## src/rtl/ascon_pkg.sv

```systemverilog
// Shared word type, initialisation vectors and controller states for the Ascon hash datapath.
package ascon_pkg;

  typedef logic [63:0] ascon_word_t;

  localparam ascon_word_t ASCON_HASH256_IV = 64'h0000_0801_00cc_0002;
  localparam ascon_word_t ASCON_XOF128_IV  = 64'h0000_0800_00cc_0003;

  localparam int unsigned ASCON_STATE_WORDS = 5;
  localparam int unsigned ASCON_HASH_WORDS  = 4;
  localparam logic        ASCON_ROUNDS_12   = 1'b1;

  typedef enum logic [2:0] {
    IDLE,
    INIT_WR,
    PERM_GO,
    PERM_WAIT,
    ABSORB,
    SQUEEZE
  } hash_state_t;

endpackage

```

## src/rtl/ascon_pad.sv

```systemverilog
// Sponge padding of one 64-bit rate block: keep the valid low bytes and append a 0x01 byte.
module ascon_pad (
  input  logic [63:0] data,
  input  logic [2:0]  bytes,
  input  logic        last,
  output logic [63:0] padded
);

  logic [5:0]  bit_pos;
  logic [63:0] pad_bit;

  assign bit_pos = {bytes, 3'b000};
  assign pad_bit = 64'h1 << bit_pos;

  // pad_bit - 1 is exactly the mask of the bytes below the padding byte.
  assign padded = last ? ((data & (pad_bit - 64'h1)) | pad_bit) : data;

endmodule

```

## src/rtl/ascon_hash_ctrl.sv

```systemverilog
// Ascon-Hash256 sponge controller sequencing an external permutation core.
// Define ASCON_XOF_EN to add Ascon-XOF128 mode with a run-time digest length.
module ascon_hash_ctrl
  import ascon_pkg::*;
#(
  parameter int XOF_LEN_W = 8
) (
  input  logic                 clk,
  input  logic                 rst,
  input  logic                 start_i,
`ifdef ASCON_XOF_EN
  input  logic                 xof_mode_i,
  input  logic [XOF_LEN_W-1:0] xof_words_i,
`endif
  output logic                 busy_o,
  input  logic [63:0]          msg_data_i,
  input  logic                 msg_valid_i,
  output logic                 msg_ready_o,
  input  logic                 msg_last_i,
  input  logic [2:0]           msg_bytes_i,
  output logic [63:0]          digest_o,
  output logic                 digest_valid_o,
  input  logic                 digest_ready_i,
  output logic                 core_start_perm_o,
  output logic                 core_round_config_o,
  output logic [2:0]           core_word_sel_o,
  output logic [63:0]          core_data_o,
  output logic                 core_write_en_o,
  output logic                 core_xor_en_o,
  input  logic [63:0]          core_data_i,
  input  logic                 core_ready_i
);

`ifdef ASCON_XOF_EN
  localparam int DIG_W = XOF_LEN_W;
`else
  localparam int DIG_W = 2;
`endif

  hash_state_t state_q, state_d;
  logic [2:0]       word_cnt_q;
  logic [DIG_W-1:0] dig_cnt_q;
  logic [DIG_W-1:0] dig_last;
  logic             squeeze_q;
  ascon_word_t      init_iv;
  ascon_word_t      padded;

  ascon_pad u_pad (
    .data   (msg_data_i),
    .bytes  (msg_bytes_i),
    .last   (msg_last_i),
    .padded (padded)
  );

`ifdef ASCON_XOF_EN
  logic             xof_q;
  logic [DIG_W-1:0] dig_last_q;

  // Mode and length are captured once so they stay constant for the whole hash.
  always_ff @(posedge clk or posedge rst) begin
    if (rst) begin
      xof_q      <= 1'b0;
      dig_last_q <= '0;
    end else if (state_q == IDLE && start_i) begin
      xof_q <= xof_mode_i;
      if (!xof_mode_i)               dig_last_q <= DIG_W'(ASCON_HASH_WORDS - 1);
      else if (xof_words_i == '0)    dig_last_q <= '0;
      else                           dig_last_q <= xof_words_i - 1'b1;
    end
  end

  assign init_iv  = xof_q ? ASCON_XOF128_IV : ASCON_HASH256_IV;
  assign dig_last = dig_last_q;
`else
  assign init_iv  = ASCON_HASH256_IV;
  assign dig_last = DIG_W'(ASCON_HASH_WORDS - 1);
`endif

  assign busy_o              = (state_q != IDLE);
  assign core_round_config_o = ASCON_ROUNDS_12;

  always_comb begin
    // NOTE: every output gets a default first so no path through the case infers a latch.
    state_d           = state_q;
    msg_ready_o       = 1'b0;
    core_start_perm_o = 1'b0;
    core_word_sel_o   = 3'd0;
    core_data_o       = '0;
    core_write_en_o   = 1'b0;
    core_xor_en_o     = 1'b0;
    case (state_q)
      IDLE: if (start_i) state_d = INIT_WR;
      INIT_WR: begin
        core_write_en_o = 1'b1;
        core_word_sel_o = word_cnt_q;
        core_data_o     = (word_cnt_q == 3'd0) ? init_iv : '0;
        if (word_cnt_q == 3'(ASCON_STATE_WORDS - 1)) state_d = PERM_GO;
      end
      PERM_GO: begin
        core_start_perm_o = 1'b1;
        state_d           = PERM_WAIT;
      end
      PERM_WAIT: if (core_ready_i) state_d = squeeze_q ? SQUEEZE : ABSORB;
      ABSORB: begin
        msg_ready_o = 1'b1;
        core_data_o = padded;
        if (msg_valid_i) begin
          core_write_en_o = 1'b1;
          core_xor_en_o   = 1'b1;
          state_d         = PERM_GO;
        end
      end
      SQUEEZE: begin
        if (digest_valid_o && digest_ready_i)
          state_d = (dig_cnt_q == dig_last) ? IDLE : PERM_GO;
      end
      default: state_d = IDLE;
    endcase
  end

  always_ff @(posedge clk or posedge rst) begin
    if (rst) begin
      state_q        <= IDLE;
      word_cnt_q     <= 3'd0;
      dig_cnt_q      <= '0;
      squeeze_q      <= 1'b0;
      digest_o       <= '0;
      digest_valid_o <= 1'b0;
    end else begin
      // NOTE: non-blocking assignments so every register samples pre-edge values.
      state_q <= state_d;
      case (state_q)
        IDLE: begin
          if (start_i) begin
            word_cnt_q <= 3'd0;
            dig_cnt_q  <= '0;
            squeeze_q  <= 1'b0;
          end
        end
        INIT_WR: word_cnt_q <= word_cnt_q + 3'd1;
        // The permutation following the last block is the one that leads to squeezing.
        ABSORB: if (msg_valid_i && msg_last_i) squeeze_q <= 1'b1;
        SQUEEZE: begin
          if (!digest_valid_o) begin
            digest_o       <= core_data_i;
            digest_valid_o <= 1'b1;
          end else if (digest_ready_i) begin
            digest_valid_o <= 1'b0;
            if (dig_cnt_q != dig_last) dig_cnt_q <= dig_cnt_q + 1'b1;
          end
        end
        default: ;
      endcase
    end
  end

endmodule

```

## config.mk

```make
export PLATFORM = ihp-sg13g2
export DESIGN_NAME = ascon_hash_ctrl
export DESIGN_NICKNAME = d
export VERILOG_FILES = /design/src/rtl/ascon_pkg.sv /design/src/rtl/ascon_pad.sv /design/src/rtl/ascon_hash_ctrl.sv
export SDC_FILE = /design/constraint.sdc
export NUM_CORES = 1
export LEC_CHECK = 0
export BUFFER_PORTS_ARGS = -buffer_cell sg13g2_buf_2
export CELL_PAD_IN_SITES_DETAIL_PLACEMENT = 2
export CELL_PAD_IN_SITES_GLOBAL_PLACEMENT = 2
export CORE_AREA = 30 30 189 192
export DETAILED_ROUTE_END_ITERATION = 8
export DIE_AREA = 0 0 219 222
export PLACE_DENSITY_LB_ADDON = 0.1
export SETUP_SLACK_MARGIN = 0.02
export SLEW_MARGIN = 15
export SYNTH_ARGS = -nofsm -noshare
export SYNTH_HDL_FRONTEND = slang
export SYNTH_SLANG_ARGS = --single-unit
```

## constraint.sdc

```tcl
create_clock -name clk -period 2.15 [get_ports clk]
set_input_delay 0.1075 -clock clk [delete_from_list [all_inputs] [get_ports clk]]
set_output_delay 0.1075 -clock clk [all_outputs]
set_load 0.03 [all_outputs]
```

==> impl_metrics.json, run 1 <==
{
  "status": "finished, violations left",
  "violations": "max-fanout violations",
  "tapCellCount": 0,
  "p_per_area_nw_per_um2": 578,
  "dp_hpwl_um": 23300,
  "synth_comb_area_leader": "multiplexers",
  "cp_slowest_cell": "nor4_2",
  "place_congestion": 0.610,
  "die_width_um": 219,
  "path_clk_slew_ps": 30,
  "drv_cap": 0,
  "finalSetupTns_ps": 0,
  "synth_nets": 452,
  "ant_nets": 0,
  "cts_tree": "done",
  "wirelength_um": 27500,
  "reg2reg_slack_ps": 600,
  "slew_headroom_pct": 84.5,
  "grt_max_degree": 17,
  "wl_metal2_um": 17100,
  "hold_path.class": "primary input to register",
  "die-height_um": 222,
  "synthDistinctLibCells": 27,
  "synth.largest_area_cell": "dfrbpq_1",
  "rr_endpoint": "digest_o[15]$_DFFE_PP0P_",
  "fin_crit_ps": 1800,
  "syn_area_um2": 6460,
  "crit_path_max_fanout": 8,
  "mostFrequentLayoutCells": "279 x buf_2, 74 x dfrbpq_1, 69 x mux2_1",
  "cts_setup_buffers": 0,
  "final_common_cell": "buf_2",
  "rsz0062_at_grt": "false",
  "antenna_found_initial": 0,
  "first_pass_iters": 4,
  "wl_metal3_um": 10300,
  "track_usage_pct": 7.41,
  "yosysTopAreaCellShare_pct": 56.1,
  "postSynthCellCount": 314,
  "crit_chain": "buf_1, nor2_1, nand2_1, nor4_2, a21o_1, buf_2",
  "grt_pass1_vias": 4091,
  "avgSynthCellArea_um2": 20.6,
  "root_buffer": "buf_8",
  "r2r_cells": 6,
  "worst_pin_slew_ps": 388,
  "drv_fanout": 1,
  "start_util_pct": 25.7,
  "startpoint_type": "register",
  "synth_area_leaders": "dfrbpq_1 56%, mux2_1 19%, and2_1 8.1%, nor2_1 1.8%, buf_4 1.6%",
  "drive_gt1_share_pct": 44.2,
  "core_region_area_um2": 25100,
  "cts-resized-gates": 0,
  "cts_max_path_buffers": 2,
  "ctsHtreeMaxLevel": 4,
  "fin_skew_ps": 4.84,
  "ys_seq_elements": 74,
  "synthSimpleGateAreaFrac_pct": 16.0,
  "rows": 42,
  "cts_hold_buf": 52,
  "ys_seq_area_share_pct": 56.1,
  "top_layer_used": "Metal5",
  "final.setup.worst_slack_ps": 353,
  "diodes": 0,
  "hold_viol": 0,
  "wl_per_cell_um": 40.1,
  "grt_pass1_wl_um": 37400,
  "synthMuxAreaShare_pct": 19.4,
  "critPathRequiredTime_ps": 2040,
  "fmaxAchievable_mhz": 557,
  "cp.arrival_ps": 1690,
  "cpPeakStageDelay_ps": 330,
  "slew_violations": 0,
  "critical_path_class": "register to primary output",
  "finalPower_uw": 6210,
  "port_buffers": 274,
  "areaGrowthSynthToFinish_pct": 66.3,
  "synth_compound_area_share_pct": 4.44,
  "dr_wl_metal4_um": 172,
  "vias": 3627,
  "endpoint_kind": "primary output",
  "finalNetCount": 820,
  "first_iter_violations": 130,
  "numCtsBuffers": 17,
  "clock_latency_ps": 290,
  "pin_count": 276,
  "synthXorXnorAreaFrac_pct": 0,
  "floorplan.die_area_um2": 48600,
  "setup_viol": 0,
  "r2r_start": "state_q[0]$_DFFE_PP0P_",
  "drc_errors": 0,
  "setup.worst_path.start": "state_q[2]$_DFFE_PP0P_",
  "peakVddDrop_mv": 6.95,
  "vias_per_cell": 5.29,
  "leakage_uw": 0.977,
  "grt_overflow_total": 0,
  "cts_sinks": 74,
  "fin_crit_sh_pct": 83.6,
  "yosys_warnings": 1,
  "cp-endpoint": "core_data_o[19]",
  "place_ws_ps": 557
}
## worst min path at each step
stage	start	endpoint	slack (ps)	cells after the start
4_1_cts	core_data_i[29]	digest_o[29]$_DFFE_PP0P_	1	2
6_report	core_data_i[29]	digest_o[29]$_DFFE_PP0P_	10	2
3_5_place_dp	dig_cnt_q[1]$_DFFE_PP0P_	dig_cnt_q[1]$_DFFE_PP0P_	300	2
3_3_place_gp	dig_cnt_q[1]$_DFFE_PP0P_	dig_cnt_q[1]$_DFFE_PP0P_	290	2
2_1_floorplan	msg_last_i	squeeze_q$_DFFE_PP0P_	220	2
5_1_grt	core_data_i[17]	digest_o[17]$_DFFE_PP0P_	0.3	2
## kinds of logic after synthesis
kind of cell / count (synthesis)
simple gates: 117
buf+inv: 25
mux: 69
flops: 74
compound gates: 28
other cells: 1
## worst max-delay path: cells and delay by family (launching register included)
| kind | cells | cell delay [ps] |
|---|---|---|
| compound gates | 1 | 160 |
| buf+inv | 2 | 280 |
| flops | 1 | 240 |
| simple gates | 3 | 710 |
## where the power goes
part	total, µW	internal, µW	switching (µW)
sequential	2740	2530	203
combinational	1890	786	1100
clock	1580	1120	464
## stage by stage
step                util (%)  hold WS [ps]  area (µm²)  instances
floorplan                  -           218        6460        314
global placement        35.7           289        8970        603
detailed placement      35.7           295        8970        603
CTS                     42.2          1.47       10600        678
global route            42.7         0.350       10700        686
finish                  42.7          14.3       10700        686
## layer usage
metal	up-vias	global-route usage, %
Metal5	-	0.0355
Metal4	2	0.0908
Metal3	26	10.1
Metal2	1743	20.6
Metal1	1856	-
## final cells by class
class                      count  area, µm²
fill                        1641      14400
timing repair buffer         363       3690
sequential                    74       3630
inverter                      11       61.7
multi-input combinational    214       2570
clock buffer                  17        749
clock inverter                 6       32.7
tie                            1       7.26
## synth_stat cells, drive strengths merged
master  instances
nand4           1
o21ai           9
a22oi           3
nor2b           6
nand3           6
nor2           17
dfrbpq         74
and2           58
mux2           69
a21oi          10
nand3b          1
nor3            6
nand2          15
nor4            1
inv            11
nand2b          6
buf            14
a21o            6
tiehi           1
## registers in the layout, indices dropped and copies added, names as in the netlist
register        flops
digest_o           64
state_q             3
word_cnt_q          3
dig_cnt_q           2
digest_valid_o      1
squeeze_q           1
Power figures use the tool's default switching activity.
==> run 2, diff against run 1 <==
==> constraint.sdc (replaced) <==
create_clock -name clk -period 1.9 [get_ports clk]
set_input_delay 0.095 -clock clk [delete_from_list [all_inputs] [get_ports clk]]
set_output_delay 0.095 -clock clk [all_outputs]
set_load 0.03 [all_outputs]
==> impl_metrics.json, run 2 (synthesis results as in run 1) <==
{
  "root_buffer": "buf_8",
  "drv_cap": 0,
  "grt_pass1_vias": 4213,
  "dp_hpwl_um": 23000,
  "cp.arrival_ps": 1570,
  "antenna_found_initial": 0,
  "setup.worst_path.start": "state_q[1]$_DFFE_PP0P_",
  "mostFrequentLayoutCells": "276 x buf_2, 74 x dfrbpq_1, 69 x mux2_1",
  "first_iter_violations": 134,
  "r2r_start": "state_q[0]$_DFFE_PP0P_",
  "hold_path.class": "primary input to register",
  "finalPower_uw": 7060,
  "endpoint_kind": "primary output",
  "cts_max_path_buffers": 2,
  "vias": 3675,
  "crit_path_max_fanout": 8,
  "hold_viol": 0,
  "min_from": "msg_valid_i",
  "slew_headroom_pct": 88.0,
  "combPwrFrac_pct": 30.8,
  "fin_skew_ps": 12.6,
  "cts-resized-gates": 0,
  "grt_pass1_wl_um": 38700,
  "clock_latency_ps": 300,
  "numCtsBuffers": 17,
  "die-height_um": 222,
  "core_region_area_um2": 25100,
  "largest_register_ff_count": 64,
  "die_width_um": 219,
  "port_buffers": 274,
  "pin_count": 276,
  "floorplan.die_area_um2": 48600,
  "clock_power_share_pct": 25.5,
  "fmaxAchievable_mhz": 600,
  "critPathRequiredTime_ps": 1800,
  "drive_gt1_share_pct": 43.4,
  "multi_input_area_um2": 2570,
  "finalNetCount": 827,
  "vias_per_cell": 5.30,
  "p_int_uw": 5040,
  "startpoint_type": "register",
  "setup_viol": 0,
  "largest-register": "digest_o",
  "cts_sinks": 74,
  "p_per_area_nw_per_um2": 651,
  "areaGrowthSynthToFinish_pct": 67.9,
  "place_congestion": 0.607,
  "p_sw_uw": 2020,
  "ctsHtreeMaxLevel": 4,
  "swShare_pct": 28.6,
  "start_util_pct": 25.7,
  "first_pass_iters": 4,
  "fin_crit_ps": 1670,
  "slew_violations": 0,
  "wl_metal3_um": 10600,
  "status": "finished, violations left",
  "fin_crit_sh_pct": 87.7,
  "track_usage_pct": 7.56,
  "critical_path_class": "register to primary output",
  "fill_cells": 1638,
  "cts_tree": "done",
  "reg_top3": "digest_o x64, state_q x3, word_cnt_q x3",
  "wl_per_cell_um": 40.3,
  "grt_overflow_total": 0,
  "drc_errors": 0,
  "rsz0062_at_grt": "false",
  "path_clk_slew_ps": 30,
  "finalSetupTns_ps": 0,
  "drv_fanout": 1,
  "rows": 42,
  "leakage_uw": 0.972,
  "dr_wl_metal4_um": 163,
  "grt_max_degree": 17,
  "seq_area_um2": 3630,
  "tapCellCount": 0,
  "worst_pin_slew_ps": 301,
  "peakVddDrop_mv": 16.8,
  "wirelength_um": 27900,
  "wl_metal2_um": 17200,
  "ant_nets": 0,
  "final_common_cell": "buf_2",
  "diodes": 0,
  "violations": "max-fanout violations",
  "sequentialPowerShare_pct": 43.7
}
==> run 2: worst max-delay path: stages, from the launching register on <==
cell and delay [ps]:
dfrbpq_1 190, buf_1 160, nor2_2 150, nand2_2 160, nor2_1 290, a21o_1 190
buf_2 130
==> run 2: final timing paths <==
path,to,depth (start not counted),slack (ps)
hold / removal,squeeze_q$_DFFE_PP0P_,3,30
setup reg to reg,digest_o[15]$_DFFE_PP0P_,6,490
hold reg to reg,dig_cnt_q[1]$_DFFE_PP0P_,2,310
max in group asynchronous,digest_o[30]$_DFFE_PP0P_,4,1200
setup / recovery,core_data_o[18],6,230
min in group asynchronous,digest_o[49]$_DFFE_PP0P_,2,170
==> run 2: power by group through the flow <==
stage | clock network, µW | logic [µW] | registers [µW]
global route | 1920 | 2350 | 3140
detailed placement | 0 | 2110 | 3100
global placement | 0 | 2070 | 3090
finish | 1800 | 2180 | 3090
floorplan | 0 | 848 | 3470
CTS | 1840 | 2190 | 3090
==> run 2: timing repair <==
item,in CTS,in global routing
setup buffers,0,1
hold buffers,65,0
endpoints found under the setup margin,0,7
hold endpoints to repair,65,0
==> run 2: per-stage QoR <==
step	instance area [µm²]	utilization [%]	worst slack, ps	instances	hold WS [ps]
6_report	10800	43.1	234	693	28.8
5_1_grt	10800	43.1	63.2	693	49.6
3_5_place_dp	8980	35.7	477	604	286
3_3_place_gp	8980	35.7	511	604	283
4_1_cts	10800	43.0	142	692	24.1
2_1_floorplan	6460	-	309	314	205
==> run 2: final cells by class <==
type,count,area share (%)
timing repair buffer,370,35.0
sequential,74,33.4
multi-input combinational,214,23.7
clock buffer,17,6.91
inverter,11,0.569
clock inverter,6,0.301
tie,1,0.0669
==> run 2: layer usage <==
metal | track usage [%] | share of wire (%)
Metal2 | 20.8 | 62
Metal3 | 10.6 | 38
Metal4 | 0 | 0.58
Metal5 | 0 | 0
==> run 3, diff against run 2 <==
--- a/config.mk
+++ b/config.mk
@@ -5,12 +5,13 @@
 export SDC_FILE = /design/constraint.sdc
 export NUM_CORES = 1
 export LEC_CHECK = 0
-export BUFFER_PORTS_ARGS = -buffer_cell sg13g2_buf_2
 export CELL_PAD_IN_SITES_DETAIL_PLACEMENT = 2
 export CELL_PAD_IN_SITES_GLOBAL_PLACEMENT = 2
-export CORE_AREA = 30 30 189 192
+export CORE_AREA = 30 30 164 167
 export DETAILED_ROUTE_END_ITERATION = 8
-export DIE_AREA = 0 0 219 222
+export DIE_AREA = 0 0 194 197
+export DONT_BUFFER_PORTS = 1
+export GPL_ROUTABILITY_DRIVEN = 0
 export PLACE_DENSITY_LB_ADDON = 0.1
 export SETUP_SLACK_MARGIN = 0.02
 export SLEW_MARGIN = 15
==> impl_metrics.json, run 3 (synthesis results as in run 1) <==
{
  "status": "finished, violations left",
  "violations": "max-fanout violations",
  "root_buffer": "buf_4",
  "crit_path_max_fanout": 8,
  "die-height_um": 197,
  "rows": 36,
  "tapCellCount": 0,
  "rr_endpoint": "squeeze_q$_DFFE_PP0P_",
  "leakage_uw": 0.680,
  "reg_top3": "digest_o x64, state_q x3, word_cnt_q x3",
  "mostFrequentLayoutCells": "74 x dfrbpq_1, 70 x dlygate4sd3_1, 69 x mux2_1",
  "r2r_start": "state_q[1]$_DFFE_PP0P_",
  "vias": 2743,
  "grt_overflow_total": 0,
  "largest_register_ff_count": 64,
  "hold_ws_ps": 27.3,
  "largest-register": "digest_o",
  "finalNetCount": 563,
  "cp.arrival_ps": 1600,
  "diodes": 0,
  "seq_area_um2": 3630,
  "fin_crit_ps": 1700,
  "cts_sinks": 74,
  "ant_nets": 0,
  "first_iter_violations": 119,
  "antenna_found_initial": 0,
  "cts_max_path_buffers": 2,
  "wl_per_cell_um": 53.0,
  "clock_latency_ps": 320,
  "r2r_cells": 6,
  "dp_hpwl_um": 18300,
  "peakVddDrop_mv": 7.24,
  "pin_count": 276,
  "setup_viol": 0,
  "drive_gt1_share_pct": 8.86,
  "drc_errors": 0,
  "fmaxAchievable_mhz": 589,
  "rsz0062_at_grt": "false",
  "finish.utilization_pct": 44.8,
  "hold_viol": 0,
  "final_common_cell": "dfrbpq_1",
  "endpoint_kind": "primary output",
  "grt_pass1_wl_um": 30600,
  "fin_crit_sh_pct": 89.4,
  "p_per_area_nw_per_um2": 711,
  "core_region_area_um2": 18200,
  "drv_cap": 0,
  "wirelength_um": 22700,
  "numCtsBuffers": 17,
  "track_usage_pct": 7.84,
  "grt_max_degree": 17,
  "critPathRequiredTime_ps": 1800,
  "worst_pin_slew_ps": 522,
  "start_util_pct": 35.6,
  "fill_cells": 1090,
  "cts_tree": "done",
  "multi_input_area_um2": 2590,
  "reg2reg_slack_ps": 350,
  "vias_per_cell": 6.39,
  "slew_violations": 0,
  "hold_path.class": "primary input to async pin",
  "die_width_um": 194,
  "finalSetupTns_ps": 0,
  "areaGrowthSynthToFinish_pct": 26.0,
  "floorplan.die_area_um2": 38200,
  "drv_fanout": 1,
  "fin_skew_ps": 3.59,
  "first_pass_iters": 4,
  "startpoint_type": "register",
  "ctsHtreeMaxLevel": 4,
  "grt_pass1_vias": 2981,
  "port_buffers": 0,
  "path_clk_slew_ps": 30,
  "slew_headroom_pct": 79.2,
  "critical_path_class": "register to primary output",
  "instances_no_fill": 429,
  "dpl.cell_count": 330
}
run 3: changes by cell type in the layout (fill, tap and decap cells not counted):
cell / before / now
buf_4: 0 / 1
buf_1: 28 / 29
buf_8: 2 / 17
buf_16: 16 / 0
and2_1: 58 / 51
dlygate4sd3_1: 65 / 70
buf_2: 276 / 6
and2_2: 0 / 7
run 3: worst max path at each step:
stage / startpoint / to / slack [ps] / cells after the start
after floorplan: rst / dig_cnt_q[0]$_DFFE_PP0P_ / 310 / 1
after global placement: state_q[1]$_DFFE_PP0P_ / core_data_o[35] / 450 / 7
after detailed placement: state_q[1]$_DFFE_PP0P_ / core_data_o[35] / 450 / 7
after CTS: state_q[1]$_DFFE_PP0P_ / core_data_o[35] / 80 / 7
after global routing: state_q[1]$_DFFE_PP0P_ / core_data_o[32] / 20 / 8
final: state_q[1]$_DFFE_PP0P_ / core_data_o[39] / 200 / 7
run 3: metrics by stage:
stage          instance area (µm²)  setup slack (ps)  total power (µW)
6_report                      8140               202              5790
3_3_place_gp                  6510               450              4640
3_5_place_dp                  6510               446              4650
4_1_cts                       8080              85.0              5820
2_1_floorplan                 6460               309              4320
5_1_grt                       8140              21.0              6040
run 3: power by group:
part           switching (µW)  internal, µW
Sequential                755          2870
Combinational             585           514
Clock                     424           642
run 3: routing by layer:
metal   up-vias  GRT usage, %  share of wire (%)  wire (µm)
Metal1     1343             -                  -          -
Metal2     1369          21.9                 61      13800
Metal4        0             0               0.88        199
Metal5        -             0                  0          0
Metal3       31          10.6                 38       8690
run 3: cell type report:
cell class / instances / area share (%)
Clock buffer: 17 / 4.82
Multi-Input combinational cell: 214 / 31.8
Tie cell: 1 / 0.0892
Clock inverter: 6 / 0.401
Timing Repair Buffer: 106 / 17.6
Inverter: 11 / 0.758
Sequential cell: 74 / 44.5
run 3: worst max-delay path: stages (launching register included):
cell and delay, ps:
dfrbpq_1 190, buf_1 160, nor2_2 140, nand2_2 140
inv_2 120, and2_1 140, nor2b_2 190, and2_2 200
run 3: repair_timing:
item	in CTS	in global routing
gates resized for setup	0	7
setup buffers	0	6
endpoints found under the setup margin	0	16
hold buffers	70	0
endpoints found under the hold margin	70	0
